File: src/rtl/wave_pkg.sv
// Shared constants, key bit indices and arbiter state type for the waveform ROM scheduler.
package wave_pkg;

  localparam int ADDR_W    = 11;
  localparam int DATA_W    = 8;
  localparam int TABLE_LEN = 2000;
  localparam int ROM_LAT   = 2;
  localparam int STEP_RST  = 2;
  localparam int STEP_MAX  = 64;

  localparam int KEY_STEP_UP = 0;
  localparam int KEY_STEP_DN = 1;
  localparam int KEY_RUN     = 2;
  localparam int KEY_RESTART = 3;

  typedef enum logic [1:0] {
    ST_IDLE,
    ST_DAC_RD,
    ST_DISP_RD
  } arb_state_e;

  // Widened by one bit so phase+step can never wrap before the table-length compare.
  function automatic logic [ADDR_W-1:0] next_phase(input logic [ADDR_W-1:0] phase,
                                                   input logic [7:0]        step);
    logic [ADDR_W:0] limit;
    logic [ADDR_W:0] sum;
    limit = (ADDR_W+1)'(TABLE_LEN) - (ADDR_W+1)'(step);
    sum   = {1'b0, phase} + (ADDR_W+1)'(step);
    if ({1'b0, phase} >= limit) begin
      return '0;
    end
    return sum[ADDR_W-1:0];
  endfunction

endpackage

File: src/rtl/wave_rom_scheduler_key_edge_cfg.sv
// Key rising-edge detection plus the step-size and run/pause configuration registers.
module key_edge_cfg
  import wave_pkg::*;
(
  input  logic       clk,
  input  logic       rst_n,
  input  logic [9:0] key_state,
  output logic [7:0] step_out,
  output logic       running,
  output logic       restart
);

  logic [3:0] key_prev_q, key_prev_d;
  logic [3:0] rise;
  logic [7:0] step_q, step_d;
  logic       running_q, running_d;
  logic       unused_keys;

  assign unused_keys = ^key_state[9:4];

  // Opposing step keys on the same edge cancel out.
  always_comb begin
    key_prev_d = key_state[3:0];
    rise       = key_state[3:0] & ~key_prev_q;
    step_d     = step_q;
    running_d  = running_q ^ rise[KEY_RUN];
    if (rise[KEY_STEP_UP] && !rise[KEY_STEP_DN] && (step_q < 8'(STEP_MAX))) begin
      step_d = step_q + 8'd1;
    end else if (rise[KEY_STEP_DN] && !rise[KEY_STEP_UP] && (step_q > 8'd1)) begin
      step_d = step_q - 8'd1;
    end
  end

  always_ff @(posedge clk or negedge rst_n) begin
    if (!rst_n) begin
      key_prev_q <= '0;
      step_q     <= 8'(STEP_RST);
      running_q  <= 1'b1;
    end else begin
      key_prev_q <= key_prev_d;
      step_q     <= step_d;
      running_q  <= running_d;
    end
  end

  assign step_out = step_q;
  assign running  = running_q;
  assign restart  = rise[KEY_RESTART];

endmodule

File: src/rtl/wave_rom_scheduler.sv
// Shares the single-port waveform ROM between DAC playback (high priority) and the display sampler.
// Holds the playback phase pointer; key configuration is delegated to key_edge_cfg.
module wave_rom_scheduler
  import wave_pkg::*;
(
  input  logic              clk,
  input  logic              rst_n,
  input  logic [9:0]        key_state,
  input  logic              dac_tick,
  input  logic              disp_req,
  input  logic [DATA_W-1:0] rom_q,
  output logic [ADDR_W-1:0] rom_addr,
  output logic [DATA_W-1:0] dac_value,
  output logic              dac_valid,
  output logic [DATA_W-1:0] disp_data,
  output logic              disp_ack,
  output logic [7:0]        step_out,
  output logic              running,
  output logic              dac_overrun
);

  arb_state_e        state_q, state_d;
  logic [1:0]        wait_cnt_q, wait_cnt_d;
  logic [ADDR_W-1:0] phase_q, phase_d;
  logic [ADDR_W-1:0] rom_addr_q, rom_addr_d;
  logic [ADDR_W-1:0] last_addr_q, last_addr_d;
  logic              pend_dac_q, pend_dac_d;
  logic              overrun_q, overrun_d;
  logic [DATA_W-1:0] dac_value_q, dac_value_d;
  logic              dac_valid_q, dac_valid_d;
  logic [DATA_W-1:0] disp_data_q, disp_data_d;
  logic              disp_ack_q, disp_ack_d;

  logic [7:0] step;
  logic       restart;
  logic       tick_acc;
  logic       dac_grant;

  key_edge_cfg u_key_cfg (
    .clk       (clk),
    .rst_n     (rst_n),
    .key_state (key_state),
    .step_out  (step),
    .running   (running),
    .restart   (restart)
  );

  // A fresh tick is granted straight from IDLE, so pend_dac only holds ticks that had to wait.
  always_comb begin
    state_d     = state_q;
    wait_cnt_d  = wait_cnt_q;
    phase_d     = phase_q;
    rom_addr_d  = rom_addr_q;
    last_addr_d = last_addr_q;
    pend_dac_d  = pend_dac_q;
    overrun_d   = overrun_q;
    dac_value_d = dac_value_q;
    dac_valid_d = 1'b0;
    disp_data_d = disp_data_q;
    disp_ack_d  = 1'b0;

    tick_acc  = dac_tick & running;
    dac_grant = (state_q == ST_IDLE) && (pend_dac_q || tick_acc);

    case (state_q)
      ST_IDLE: begin
        if (dac_grant) begin
          state_d     = ST_DAC_RD;
          rom_addr_d  = phase_q;
          last_addr_d = phase_q;
          phase_d     = next_phase(phase_q, step);
          wait_cnt_d  = '0;
        end else if (disp_req) begin
          state_d    = ST_DISP_RD;
          rom_addr_d = last_addr_q;
          wait_cnt_d = '0;
        end
      end
      ST_DAC_RD, ST_DISP_RD: begin
        wait_cnt_d = wait_cnt_q + 2'd1;
        if (wait_cnt_q == 2'(ROM_LAT - 1)) begin
          state_d = ST_IDLE;
          if (state_q == ST_DAC_RD) begin
            dac_value_d = rom_q;
            dac_valid_d = 1'b1;
          end else begin
            disp_data_d = rom_q;
            disp_ack_d  = 1'b1;
          end
        end
      end
      default: state_d = ST_IDLE;
    endcase

    if (dac_grant) begin
      pend_dac_d = pend_dac_q & tick_acc;
    end else if (tick_acc) begin
      overrun_d  = overrun_q | pend_dac_q;
      pend_dac_d = 1'b1;
    end

    // Phase restart wins over any advance or pending tick in the same cycle.
    if (restart) begin
      phase_d    = '0;
      pend_dac_d = 1'b0;
      overrun_d  = 1'b0;
    end
  end

  always_ff @(posedge clk or negedge rst_n) begin
    if (!rst_n) begin
      state_q     <= ST_IDLE;
      wait_cnt_q  <= '0;
      phase_q     <= '0;
      rom_addr_q  <= '0;
      last_addr_q <= '0;
      pend_dac_q  <= 1'b0;
      overrun_q   <= 1'b0;
      dac_value_q <= '0;
      dac_valid_q <= 1'b0;
      disp_data_q <= '0;
      disp_ack_q  <= 1'b0;
    end else begin
      state_q     <= state_d;
      wait_cnt_q  <= wait_cnt_d;
      phase_q     <= phase_d;
      rom_addr_q  <= rom_addr_d;
      last_addr_q <= last_addr_d;
      pend_dac_q  <= pend_dac_d;
      overrun_q   <= overrun_d;
      dac_value_q <= dac_value_d;
      dac_valid_q <= dac_valid_d;
      disp_data_q <= disp_data_d;
      disp_ack_q  <= disp_ack_d;
    end
  end

  assign rom_addr    = rom_addr_q;
  assign dac_value   = dac_value_q;
  assign dac_valid   = dac_valid_q;
  assign disp_data   = disp_data_q;
  assign disp_ack    = disp_ack_q;
  assign step_out    = step;
  assign dac_overrun = overrun_q;

endmodule
File: config.mk
export PLATFORM = ihp-sg13g2
export DESIGN_NAME = wave_rom_scheduler
export DESIGN_NICKNAME = d
export VERILOG_FILES = /design/src/rtl/wave_pkg.sv /design/src/rtl/wave_rom_scheduler_key_edge_cfg.sv /design/src/rtl/wave_rom_scheduler.sv
export SDC_FILE = /design/constraint.sdc
export NUM_CORES = 1
export LEC_CHECK = 0
export BUFFER_PORTS_ARGS = -buffer_cell sg13g2_buf_2
export CORE_ASPECT_RATIO = 0.7
export CORE_UTILIZATION = 40
export CTS_BUF_LIST = sg13g2_buf_16
export DETAILED_ROUTE_END_ITERATION = 10
export GPL_TIMING_DRIVEN = 0
export PLACE_DENSITY_LB_ADDON = 0.15
export SETUP_SLACK_MARGIN = 0.3
export SLEW_MARGIN = 20
export SYNTH_ARGS = -nofsm -noshare
export SYNTH_HDL_FRONTEND = slang
export SYNTH_HIERARCHICAL = 1
export SYNTH_SLANG_ARGS = --single-unit
File: constraint.sdc
create_clock -name clk -period 1.8 [get_ports clk]
set_input_delay 0.27 -clock clk [delete_from_list [all_inputs] [get_ports clk]]
set_output_delay 0.27 -clock clk [all_outputs]
set_load 0.02 [all_outputs]
==> results of run 1 <==
## power by group through the flow
stage / Clock [mW] / Sequential (mW) / Combinational, mW
after floorplan: 0 / 3.42 / 1.79
after global placement: 0 / 3.27 / 2.68
after detailed placement: 0 / 3.25 / 2.88
after CTS: 1.98 / 3.22 / 3.25
after global routing: 2.04 / 3.27 / 3.61
final: 1.95 / 3.22 / 3.30
## routing by layer
layer | share of wire | GRT usage | up-vias | wire length (µm)
Metal1 | - | - | 1666 | -
Metal2 | 0.51 | 0.156 | 1434 | 7080
Metal3 | 0.47 | 0.122 | 55 | 6570
Metal4 | 0.018 | 0.000318 | 0 | 254
Metal5 | 0 | 0 | - | 0
## worst reg2reg max path, stage delays in order (launching register included)
cell and delay [ns]:
dfrbpq_2 0.19, buf_8 0.08, buf_16 0.07, buf_16 0.07, or4_1 0.24, and4_2 0.14, nor4_2 0.16, nor2b_1 0.14
a22oi_1 0.11, buf_4 0.12, buf_16 0.08, a22oi_1 0.09, a21o_1 0.10
## cell usage after synthesis
cell | n | area [µm²]
and4_1 | 2 | 29.0
nand4_1 | 14 | 152
nor2b_2 | 1 | 12.7
xor2_1 | 4 | 58.1
nor2_1 | 14 | 102
a22oi_1 | 13 | 141
a21o_1 | 15 | 191
nand2_1 | 23 | 167
or2_2 | 1 | 10.9
and2_1 | 9 | 81.6
nor4_2 | 1 | 21.8
buf_2 | 1 | 9.07
or3_2 | 1 | 14.5
mux2_1 | 41 | 744
nor2b_1 | 10 | 90.7
nand2b_1 | 8 | 72.6
buf_4 | 6 | 87.1
inv_1 | 18 | 98.0
nand3b_1 | 6 | 76.2
nand2b_2 | 1 | 14.5
nand3_1 | 16 | 145
nor3_1 | 8 | 72.6
xnor2_1 | 8 | 116
and4_2 | 2 | 32.7
nor4_1 | 2 | 21.8
nor2_2 | 1 | 10.9
o21ai_1 | 20 | 181
and3_1 | 4 | 50.8
a221oi_1 | 6 | 87.1
buf_1 | 14 | 102
or2_1 | 5 | 45.4
or3_1 | 7 | 88.9
or4_1 | 3 | 43.5
buf_8 | 4 | 94.3
a21oi_1 | 13 | 118
nor3_2 | 1 | 16.3
dfrbpq_1 | 70 | 3430
## layout make-up
cell class,count,area [µm²]
timing repair buffer,116,1130
clock inverter,15,81.6
buffer,25,318
multi-input combinational,260,3040
fill,906,7580
clock buffer,17,771
inverter,18,103
sequential,70,3440
## repair_timing
action                     in CTS  in global routing
pin swaps                      13                  6
gates resized for setup        41                  8
setup buffers                  14                  7
setup endpoints to repair      27                 25
## cells in the final DEF, fill, tap and decap left out, types with 2 or more instances in the layout
master    synthesis  routed
or4_1             3       3
a21o_1           15      14
nand4_1          14      14
nor2_2            1       2
a21oi_2           0       2
buf_16            0      20
or3_1             7       7
buf_8             4       7
nor2b_1          10       9
xnor2_1           8       8
dfrbpq_1         70      65
buf_2             1      70
nor2_1           14      13
a221oi_1          6       6
buf_4             6       9
and4_1            2       2
a22oi_1          13      13
o21ai_1          20      20
and4_2            2       2
nand2b_1          8       8
a21oi_1          13      11
nor3_1            8       8
nor4_2            1       2
or2_1             5       5
mux2_1           41      41
dfrbpq_2          0       5
nand2_1          23      23
and3_1            4       4
nand3b_1          6       6
and2_1            9       9
inv_1            18      32
xor2_1            4       4
nand3_1          16      16
buf_1            14      52
nor2b_2           1       2
## worst max-delay path by stage
stage | startpoint | depth (start not counted) | endpoint
floorplan | u_key_cfg/step_out[1] | 10 | phase_q[4]
global placement | u_key_cfg/step_out[1] | 10 | phase_q[6]
finish | u_key_cfg/step_out[2] | 12 | phase_q[6]
global route | u_key_cfg/step_out[4] | 12 | phase_q[5]
CTS | u_key_cfg/step_out[2] | 12 | phase_q[6]
detailed placement | u_key_cfg/step_out[2] | 12 | phase_q[5]
## per-stage QoR
step           setup WS, ns  power [mW]  std cells
2_1_floorplan         0.302        5.21        373
3_3_place_gp         0.0234        5.95        427
3_5_place_dp         -0.362        6.13        468
4_1_cts              0.0541        8.44        514
5_1_grt             -0.0318        8.92        521
6_report              0.110        8.47        521
## sequential cells by signal, indices dropped and copies added (netlist names)
register              flops
dac_overrun               1
dac_valid                 1
dac_value                 8
disp_ack                  1
disp_data                 8
last_addr_q              11
pend_dac_q                1
phase_q                  11
rom_addr                 11
state_q                   2
u_key_cfg/key_prev_q      4
u_key_cfg/running         1
u_key_cfg/step_out        8
wait_cnt_q                2
## logic make-up after synthesis
kind of cell	Yosys count	synth area share
XOR/XNOR	12	0.0255
AND/OR/NAND/NOR	140	0.201
buffers and inverters	43	0.0571
multiplexers	41	0.109
flip-flops	70	0.502
AO/OA/AOI/OAI	67	0.105
==> results by stage, run 1 <==
Setup path:
- The buffering stage count on the worst path with inverters included is 5.
- The longest individual stage delay on the worst path is about 0.24 ns.
- STA classifies the critical path endpoint as a flop.
- The launching element type of the critical path is a flop.
- Of all nets on the critical path, the largest fanout is 8.
- Data on the critical path is required at its endpoint by 1.89 ns.
- The signal on the critical path passes through buf_8, buf_16, buf_16, or4_1, and4_2, nor4_2, nor2b_1, a22oi_1, buf_4, buf_16, a22oi_1, a21o_1.
- Among cell families on the critical path, the largest total delay comes from simple AND/OR/NAND/NOR gates.
- For this design, the slowest cell found on the critical path is or4_1.
- For the worst setup path, the data arrival time is 1.78 ns.
- The worst register-to-register path begins at u_key_cfg/step_out[2].
- For the worst flop-to-flop path, the logic depth is 12.
- The cell that appears most often on the critical path is buf_16.
- The setup path with the least slack is of type flop to flop.
- The worst reg2reg path endpoint is phase_q[6].
- The setup slack of the worst register-to-register path is around 0.11 ns.

Power:
- The relative contribution of the clock network to total power is 0.230.
- The worst voltage drop across the vdd grid is 18.8 mV.
- The part of the power in combinational logic is 0.390.
- The net switching component of the power is about 2.4 mW.
- For this design the ratio of total power to cell area is 953 mW/mm².
- For this design the static power due to leakage is 543 nW.
- The internal cell power is a little over 6 mW.
- The share of total power dissipated in sequential elements is 0.380.
- Of the total power, the share spent switching nets is 0.285.

Global route:
- The total global routing track utilization is 0.0690.
- The first global-routing pass estimated between 20000 and 25000 µm of wire.
- The initial antenna violation count was 0.
- The remaining global-route overflow is 0.
- The pin count of the biggest net entering global routing is 17.
- The number of global-route vias before repair is 3320.

Clocking:
- The number of H-tree branching levels is 4.
- At the later pin of the worst-skew pair, clock insertion delay measures 0.21 ns.
- The clock edge transition at the registers on the reported setup and hold paths is 0.03 ns.
- The root buffer cell chosen for the clock tree is buf_16.
- The hold-fix buffer count after cts is 0.
- TritonCTS built the clock tree.
- Clock tree synthesis found a total of 70 sinks.
- The number of buffers created by CTS is 17.
- The clock tree buffer depth is 2.

STA:
- Hold is met by roughly 0.15 ns.
- Static timing analysis puts the maximum clock frequency at 592 MHz.
- The share of the cycle needed by the critical path after routing is 0.939.
- The clock skew after layout is 0.00670 ns.
- Setup violations remaining at the end of the flow were counted as 0.
- Headroom to the max-slew limit came out at 0.896.
- The count of endpoints failing hold in the final timing report is 0.
- Setup repair after global routing could not meet its margin everywhere.
- The time the worst path needs with I/O delays and setup is roughly 1.7 ns.
- The max-fanout violation count is 1.
- Adding up every negative setup slack in the final design gives 0 ns.
- The final max-slew violation count is 0.
- At the pin with the least slew margin, the transition time is 0.262 ns.

Layout:
- For this run, the share of the core covered by cells in the final layout is 0.539.
- The antenna diode instance count is 0.
- Once layout is done, the placed cells without fillers occupy 0.00888 mm².
- Of the cells placed in the final design, the portion with a size suffix greater than 1 is 0.244.
- The post-synthesis to final-layout area growth is 30.0%.
- The net count of the finished layout is 530.

Route:
- The routed design has 13900 µm of wire.
- The first detailed-routing pass ran for 4 iterations.
- The routed wirelength normalized by instance count is 26.7 µm.
- The total DRC errors in the routed layout is 0.
- In the routed layout, each cell is associated on average with a via count of 6.06.
- The detailed router's first-iteration violation count is between 200 and 250.
- The detail route stage leaves a number of antenna-violating nets equal to 0.
- The via count is between 3k and 4k.

Run:
- The count of max-cap constraint violations is 0.

Synth:
- The Yosys step of the flow raised 4 warnings.
- In this run, synthesis produced a sequential element count of 70.
- Counting every instance in the synthesized netlist gives ~370.
- Dividing the synthesized area by the synthesized cell count gives 18.3 µm².
- The post-synthesis instance area is 0.00683 mm².
- The net count of the mapped netlist is 395.
- The number of different library cells used by synthesis comes to 37.
- Of the synthesized area, sequential elements account for 0.502.

Die:
- For this configuration, the core starts out at a cell density of 0.415.
- The core area is 0.0165 mm².
- The floorplan step defined a die boundary enclosing 0.0276 mm².
- The top-level port count is 61.
- The row count is 28.
- The die is 191 µm wide.
- The height of the chip is 144 µm.
- The flow inserted 0 tap cells.

Hold path:
- Along the worst hold path, the cell count comes to 1.
- The worst min-delay path class is input pin to flop.
- For hold timing, the worst endpoint is u_key_cfg/key_prev_q[0].
- The source of the worst hold timing path is key_state[0].

Placed design:
- The placement-stage cell area is ~0.0076 mm².
- The total of buffers placed on input and output ports is 54.
- The half-perimeter wire length of the detailed placement result is 10300 µm.
- Routability-driven placement finished with a final weighted congestion of 0.462.

Outcome:
- The checks that failed: fanout limit.
- The flow ran to the end, but the final reports show violations.
No activity file was read; power rests on OpenSTA's default activity.
==> run 2: changes to the inputs <==
CORE_UTILIZATION = 50   (was 40)
MAX_ROUTING_LAYER = Metal4   (was default)
==> results by stage, run 2 (same netlist as run 1, synthesis figures left out) <==
Power:
- The total leakage power is 341 nW (was 543 nW).
- The net switching component of the power was 2.52 mW (was 2.41 mW).
- The internal cell power is 6.20 mW (was 6.05 mW).
- The total power is 8.73 mW (was 8.47 mW).
- The relative contribution of the clock network to total power is 0.224 (was 0.230).
- The total power divided by cell area was 968 mW/mm² (was 953 mW/mm²).
- The part of the power in combinational logic came to 0.406 (was 0.390).
- The net switching fraction of the power is 0.289 (was 0.285).
- The worst voltage drop across the vdd grid was 8.76 mV (was 18.8 mV).
- The power share of the sequential group is 0.370 (was 0.380).

Clocking:
- The clock latency at the later pin of the worst-skew pair is 0.21 ns (about the same).
- The total number of clock tree sinks was 70 (unchanged).
- The cell at the root of the clock tree is buf_16 (unchanged).
- The number of H-tree branching levels is 4 (unchanged).
- The number of buffers created by CTS is 17 (unchanged).
- The clock tree buffer depth came to 2 (unchanged).
- The hold-fix buffer count after cts came to 0 (unchanged).
- The clock tree from TritonCTS is done (unchanged).
- The clock edge transition at the registers on the reported setup and hold paths is 0.02 ns (was 0.03 ns).

Setup path:
- The kind of cell adding the most delay to the critical path is simple AND/OR/NAND/NOR gates (unchanged).
- The launching element type of the critical path was a flop (unchanged).
- The standard cell with the maximum stage delay on the critical path is or4_1 (unchanged).
- The buffering stage count on the worst path with inverters included is 5 (unchanged).
- The setup slack of the worst register-to-register path is 0.05 ns (was 0.11 ns).
- The worst reg2reg path endpoint is phase_q[6] (unchanged).
- The path depth of the worst reg2reg path is 12 (unchanged).
- Sequence of cells on the critical path: buf_8, buf_16, buf_16, or4_1, and4_2, nor4_2, nor2b_2, a22oi_1, buf_4, buf_16, a22oi_1, a21o_1 (was buf_8, buf_16, buf_16, or4_1, and4_2, nor4_2, nor2b_1, a22oi_1, buf_4, buf_16, a22oi_1, a21o_1).
- The data required time at the worst endpoint is 1.89 ns (about the same).
- The longest individual stage delay on the worst path came to 0.21 ns (was 0.24 ns).
- The worst reg2reg path startpoint is u_key_cfg/step_out[2] (unchanged).
- The arrival time of the worst setup path is 1.84 ns (was 1.78 ns).
- The capturing element type of the critical path is a flop (unchanged).
- The cell repeated most along the worst path is buf_16 (unchanged).
- The startpoint-to-endpoint class of the critical path is flop to flop (unchanged).
- The number of cells on the critical path is 12 (unchanged).
- The biggest fanout along the worst timing path is 8 (unchanged).

Hold path:
- The source of the worst hold timing path is key_state[2] (was key_state[0]).
- The worst min-delay path class is input pin to flop (unchanged).
- The hold path depth is 1 (unchanged).
- The endpoint with the worst hold slack was u_key_cfg/key_prev_q[2] (was u_key_cfg/key_prev_q[0]).

Layout:
- The post-synthesis to final-layout area growth came to 32.0% (was 30.0%).
- The final standard cell utilization of the core came to 0.685 (was 0.539).
- The share of final-layout standard cells stronger than drive strength 1 is 0.237 (was 0.244).
- The most common cell after layout, fill and taps aside is buf_2 (unchanged).
- The total number of nets in the final design came to 540 (was 530).
- The number of fill cells is 581 (was 906).
- The post-route cell area was 0.00901 mm² (was 0.00888 mm²).
- The antenna diode instance count is 0 (unchanged).
- Commonest non-fill, non-tap cells in the layout: buf_2 (67), dfrbpq_1 (65), buf_1 (64) (was buf_2 (70), dfrbpq_1 (65), buf_1 (52)).

Route:
- The routed wirelength normalized by instance count came to 26.8 µm (was 26.7 µm).
- The post-detailed-route via-to-cell ratio came to 6.26 (was 6.06).
- The post-route antenna net violation count is 0 (unchanged).
- The total wirelength of the detailed-routed design is 14300 µm (was 13900 µm).
- The detailed router's first-iteration violation count is 278 (was 221).
- The total DRC errors in the routed layout is 0 (unchanged).
- The count of TritonRoute iterations in the first routing pass came to 4 (unchanged).
- The via count is 3324 (was 3155).

STA:
- The top achievable clock speed is 572 MHz (was 592 MHz).
- The slew at the pin with the worst max-slew slack is 0.270 ns (was 0.262 ns).
- The worst hold slack came to 0.150 ns (was 0.151 ns).
- The final setup violation count is 0 (unchanged).
- The final max-slew violation count was 0 (unchanged).
- The max-fanout violation count is 1 (unchanged).
- The share of the cycle needed by the critical path after routing is 0.972 (was 0.939).
- The headroom to the max-slew limit came to 0.892 (was 0.896).
- The final-layout setup total negative slack is 0 ns (unchanged).
- The count of endpoints failing hold in the final timing report is 0 (unchanged).
- The clock skew after layout is 0.00516 ns (was 0.00670 ns).
- Unrepaired setup endpoints after global routing: yes (unchanged).
- The time the worst path needs with I/O delays and setup was 1.75 ns (was 1.69 ns).

Placed design:
- The routability congestion estimate from global placement is 0.580 (was 0.462).
- The placement-stage cell area was 0.00763 mm² (unchanged).
- The total of buffers placed on input and output ports is 54 (unchanged).
- The half-perimeter wire length of the detailed placement result is 10200 µm (was 10300 µm).

Die:
- The core area is 0.0132 mm² (was 0.0165 mm²).
- The die extent in x is 175 µm (was 191 µm).
- The height of the chip was 133 µm (was 144 µm).
- The full die area is 0.0232 mm² (was 0.0276 mm²).
- The top-level port count is 61 (unchanged).
- The row count was 25 (was 28).
- The effective utilization at floorplan is 0.519 (was 0.415).
- The number of tap cells inserted is 0 (unchanged).

Global route:
- The first-pass GRT wire length is 22100 µm (was 21700 µm).
- The pin count of the biggest net entering global routing is 17 (unchanged).
- The remaining global-route overflow is 0 (unchanged).
- The total global routing track utilization is 0.117 (was 0.0690).
- The initial antenna violation count is 0 (unchanged).
- The number of global-route vias before repair came to 3438 (was 3320).

Outcome:
- Violations in the final reports: fanout limit (unchanged).
- Outcome: complete, but fails checks (unchanged).

Run:
- The count of max-cap constraint violations is 0 (unchanged).
[run 2: cell types whose count changed in the layout (fill, tap and decap cells not counted), moves of 3 or more]
cell,change
buf_8,+3
buf_2,-3
buf_4,-3
buf_1,+12
[run 2: worst max-delay path by stage]
stage | from | endpoint | slack [ns]
3_5_place_dp | u_key_cfg/step_out[2] | phase_q[6] | -0.41
4_1_cts | u_key_cfg/step_out[2] | phase_q[6] | 0.08
3_3_place_gp | u_key_cfg/step_out[1] | phase_q[6] | 0.02
6_report | u_key_cfg/step_out[2] | phase_q[6] | 0.05
2_1_floorplan | u_key_cfg/step_out[1] | phase_q[4] | 0.30
5_1_grt | u_key_cfg/step_out[2] | phase_q[4] | -0.03
[run 2: routing by layer]
metal / global-route usage / up-vias / routed length (µm) / share of wire
Metal4: 0.00339 / 0 / 418 / 0.029
Metal5: - / - / 0 / 0
Metal3: 0.141 / 89 / 6700 / 0.47
Metal2: 0.200 / 1541 / 7130 / 0.50
Metal1: - / 1694 / - / -
[run 2: what timing repair did]
item,CTS,global route
setup endpoints to repair,27,20
gates resized for setup,40,12
setup buffers,21,10
cloned,0,0
pin swaps,17,8
[run 2: power by group through the flow]
stage | sequential [mW] | clock [mW] | combinational (mW)
2_1_floorplan | 3.42 | 0 | 1.79
3_3_place_gp | 3.27 | 0 | 2.66
3_5_place_dp | 3.26 | 0 | 2.88
4_1_cts | 3.23 | 1.97 | 3.36
5_1_grt | 3.28 | 2.04 | 3.81
6_report | 3.23 | 1.96 | 3.54
[run 2: through the flow]
step                      setup slack, ns  std cells
after floorplan                     0.302        373
after global placement             0.0192        427
after detailed placement           -0.405        468
after CTS                          0.0807        521
after global routing              -0.0343        531
final                              0.0508        531
[run 2: final cells by class]
type                       instances  area [µm²]  area share
buffer                            25         327      0.0362
inverter                          18         105      0.0117
multi-input combinational        260        3040       0.337
timing repair buffer             126        1250       0.139
clock buffer                      17         771      0.0856
clock inverter                    15        81.6     0.00906
sequential                        70        3440       0.382
[run 2: worst register-to-register path, stage by stage, from the launching register on]
cell and delay [ns]:
dfrbpq_2 0.18, buf_8 0.08, buf_16 0.07, buf_16 0.07, or4_1 0.21, and4_2 0.14, nor4_2 0.20, nor2b_2 0.16
a22oi_1 0.10, buf_4 0.12, buf_16 0.08, a22oi_1 0.13, a21o_1 0.10
==> run 3: changes to the inputs <==
ABC_AREA = 1   (was default)
==> results by stage, run 3 <==
Global route:
- The pin count of the biggest net entering global routing is 17 (unchanged).
- The total global routing track utilization is 0.101 (was 0.117).
- The remaining global-route overflow is 0 (unchanged).
- The first-pass GRT wire length came to 17500 µm (was 22100 µm).
- The number of global-route vias before repair is 2937 (was 3438).
- The initial antenna violation count is 0 (unchanged).

Die:
- The full die area is 0.0215 mm² (was 0.0232 mm²).
- The core area is 0.0120 mm² (was 0.0132 mm²).
- The die extent in x was 168 µm (was 175 µm).
- The height of the chip is 128 µm (was 133 µm).
- The top-level port count is 61 (unchanged).
- The row count was 24 (was 25).
- The number of tap cells inserted is 0 (unchanged).
- The effective utilization at floorplan came to 0.515 (was 0.519).

Setup path:
- The launching element type of the critical path is a flop (unchanged).
- The arrival time of the worst setup path is 1.56 ns (was 1.84 ns).
- Sequence of cells on the critical path: buf_1, buf_1, buf_1, buf_1, buf_1, buf_1, nand3_1, o21ai_1, nand2_2, buf_8, buf_2, nand2_1, nand2_1, nand2_1 (was buf_8, buf_16, buf_16, or4_1, and4_2, nor4_2, nor2b_2, a22oi_1, buf_4, buf_16, a22oi_1, a21o_1).
- The standard cell with the maximum stage delay on the critical path is dfrbpq_2 (was or4_1).
- The startpoint-to-endpoint class of the critical path is flop to flop (unchanged).
- The data required time at the worst endpoint is 1.89 ns (about the same).
- The longest individual stage delay on the worst path is 0.19 ns (was 0.21 ns).
- The cell repeated most along the worst path is buf_1 (was buf_16).
- The capturing element type of the critical path is a flop (unchanged).
- The biggest fanout along the worst timing path is 8 (unchanged).

STA:
- The final max-slew violation count is 0 (unchanged).
- The top achievable clock speed is 681 MHz (was 572 MHz).
- The headroom to the max-slew limit was 0.862 (was 0.892).
- The slew at the pin with the worst max-slew slack is 0.345 ns (was 0.270 ns).
- The final-layout setup total negative slack was 0 ns (unchanged).
- The worst hold slack is 0.154 ns (was 0.150 ns).
- The clock skew after layout was 0.00396 ns (was 0.00516 ns).
- The time the worst path needs with I/O delays and setup is 1.47 ns (was 1.75 ns).
- The max-fanout violation count is 1 (unchanged).
- The final setup violation count was 0 (unchanged).
- The share of the cycle needed by the critical path after routing was 0.815 (was 0.972).
- Unrepaired setup endpoints after global routing: yes (unchanged).
- The count of endpoints failing hold in the final timing report was 0 (unchanged).

Layout:
- The share of final-layout standard cells stronger than drive strength 1 is 0.224 (was 0.237).
- The antenna diode instance count is 0 (unchanged).
- Commonest non-fill, non-tap cells in the layout: nand2_1 (93), dfrbpq_1 (66), buf_2 (58) (was buf_2 (67), dfrbpq_1 (65), buf_1 (64)).
- The post-route cell area was 0.00792 mm² (was 0.00901 mm²).
- The most common cell after layout, fill and taps aside is nand2_1 (was buf_2).
- The post-synthesis to final-layout area growth is 28.0% (was 32.0%).
- The total number of nets in the final design is 531 (was 540).

Clocking:
- The clock tree buffer depth is 2 (unchanged).
- The clock latency at the later pin of the worst-skew pair is 0.21 ns (about the same).
- The hold-fix buffer count after cts came to 0 (unchanged).
- The clock edge transition at the registers on the reported setup and hold paths is 0.02 ns (about the same).
- The number of H-tree branching levels is 4 (unchanged).
- The number of buffers created by CTS is 17 (unchanged).
- The clock tree from TritonCTS is done (unchanged).
- The total number of clock tree sinks is 70 (unchanged).
- The cell at the root of the clock tree is buf_16 (unchanged).

Synth:
- The post-synthesis instance area is 0.00619 mm² (was 0.00683 mm²).
- Dominant cells by area after synthesis: dfrbpq_1 (55%), nand2_1 (13%), nor2_1 (5.0%), inv_1 (4.1%), a21oi_1 (3.5%) (was dfrbpq_1 (50%), mux2_1 (11%), a21o_1 (2.8%), o21ai_1 (2.7%), nand2_1 (2.4%)).
- The count of mapped cells out of synthesis is 394 (was 373).
- The number of distinct library cell variants in the gate-level netlist after synthesis is 24 (was 37).
- The number of synthesis warnings is 4 (unchanged).
- The most instantiated library cell after synthesis is nand2_1 (was dfrbpq_1).
- The sequential element share of the synthesized area is 0.554 (was 0.502).
- The net count of the mapped netlist is 416 (was 395).
- The area share of the leading cell type in the synthesized netlist is 0.554 (was 0.502).
- The number of synthesized register bits is 70 (unchanged).
- Top cell types by occurrence after synthesis: nand2_1 (107), dfrbpq_1 (70), inv_1 (47) (was dfrbpq_1 (70), mux2_1 (41), nand2_1 (23)).
- The most frequently used flop master after synthesis is dfrbpq_1 (unchanged).
- The cell type contributing the most total cell area after synthesis is dfrbpq_1 (unchanged).
- The synthesized area divided by synthesized cell count came to 15.7 µm² (was 18.3 µm²).

Placed design:
- The routability congestion estimate from global placement was 0.646 (was 0.580).
- The placement-stage cell area is 0.00684 mm² (was 0.00763 mm²).
- The half-perimeter wire length of the detailed placement result is 8610 µm (was 10200 µm).
- The total of buffers placed on input and output ports is 54 (unchanged).

Route:
- The total wirelength of the detailed-routed design is 11300 µm (was 14300 µm).
- The count of TritonRoute iterations in the first routing pass was 4 (unchanged).
- The via count came to 2831 (was 3324).
- The routed wirelength normalized by instance count is 21.9 µm (was 26.8 µm).
- The detailed router's first-iteration violation count is 140 (was 278).
- The total DRC errors in the routed layout is 0 (unchanged).
- The post-detailed-route via-to-cell ratio is 5.48 (was 6.26).
- The post-route antenna net violation count is 0 (unchanged).

Run:
- The count of max-cap constraint violations was 0 (unchanged).

Outcome:
- Violations in the final reports: fanout limit (unchanged).
- Outcome: complete, but fails checks (unchanged).

Power:
- The total leakage power is 316 nW (was 341 nW).
- The worst voltage drop across the vdd grid is 10.7 mV (was 8.76 mV).
- The total power divided by cell area is 912 mW/mm² (was 968 mW/mm²).

Hold path:
- The worst min-delay path class is input pin to flop (unchanged).
[run 3: cell types whose count changed after synthesis, sizes merged, moves of 7 or more]
cell / before / now
nand2: 23 / 114
nor2: 15 / 48
inv: 18 / 49
mux2: 41 / 12
buf: 25 / 7
a21o: 15 / 0
a21oi: 13 / 25
a22oi: 13 / 1
nand4: 14 / 2
and2: 9 / 1
or3: 8 / 0
nor2b: 11 / 4
[run 3: worst max-delay path: cells and delay by family (launching register included)]
family,cells,cell delay [ns]
and+or+nand+nor,5,0.35
AOI/OAI and AO/OA,1,0.13
buffers and inverters,8,0.68
DFF,1,0.19
[run 3: final cells by class]
| cell class | count | area [µm²] |
|---|---|---|
| Fill cell | 589 | 4100 |
| Sequential cell | 70 | 3440 |
| Multi-Input combinational cell | 268 | 2450 |
| Timing Repair Buffer | 96 | 842 |
| Clock buffer | 17 | 771 |
| Inverter | 49 | 279 |
| Buffer | 7 | 90.7 |
| Clock inverter | 10 | 54.4 |
[run 3: cells by family (layout without fill, tap and decap cells)]
| family | count (synthesis) | after routing | share of synthesized area |
|---|---|---|---|
| xor+xnor | 17 | 17 | 0.0399 |
| buf+inv | 56 | 179 | 0.0584 |
| flops | 70 | 70 | 0.554 |
| mux | 12 | 12 | 0.0352 |
| compound gates | 46 | 46 | 0.0686 |
| simple gates | 193 | 193 | 0.244 |
[run 3: path summary, 6_finish.rpt]
| check | start | to | slack (ns) | depth (start not counted) |
|---|---|---|---|---|
| worst min register to register | u_key_cfg/running | u_key_cfg/running | 0.28 | 1 |
| worst max register to register | u_key_cfg/step_out[1] | u_key_cfg/step_out[5] | 0.33 | 14 |
| min in group asynchronous | rst_n | rom_addr[6] | 0.55 | 3 |
| worst min-delay path | key_state[0] | u_key_cfg/key_prev_q[0] | 0.15 | 1 |
| worst max-delay path | u_key_cfg/step_out[1] | u_key_cfg/step_out[5] | 0.33 | 14 |
| max in group asynchronous | rst_n | phase_q[0] | 0.81 | 5 |
[run 3: layer usage]
metal | track usage | vias up | wire, µm
Metal3 | 0.123 | 47 | 5310
Metal5 | - | - | 0
Metal1 | - | 1532 | -
Metal2 | 0.172 | 1252 | 5750
Metal4 | 0 | 0 | 280
[run 3: what timing repair did]
action	4_1_cts	5_1_grt
resized for setup	9	18
endpoints found under the setup margin	11	11
pin swaps	3	8
setup buffers	3	16
[run 3: through the flow]
stage / power (mW) / std cells / util / setup slack (ns)
finish: 7.22 / 517 / 0.659 / 0.332
global route: 7.59 / 517 / 0.659 / 0.237
CTS: 7.13 / 501 / 0.645 / 0.301
detailed placement: 5.12 / 471 / 0.569 / 0.0874
global placement: 5.02 / 448 / 0.556 / 0.221
floorplan: 4.46 / 394 / - / 0.438
[run 3: where the power goes]
part / internal [mW] / switching (mW)
combinational: 0.913 / 1.28
clock: 1.38 / 0.536
sequential: 2.90 / 0.221
total: 5.19 / 2.03
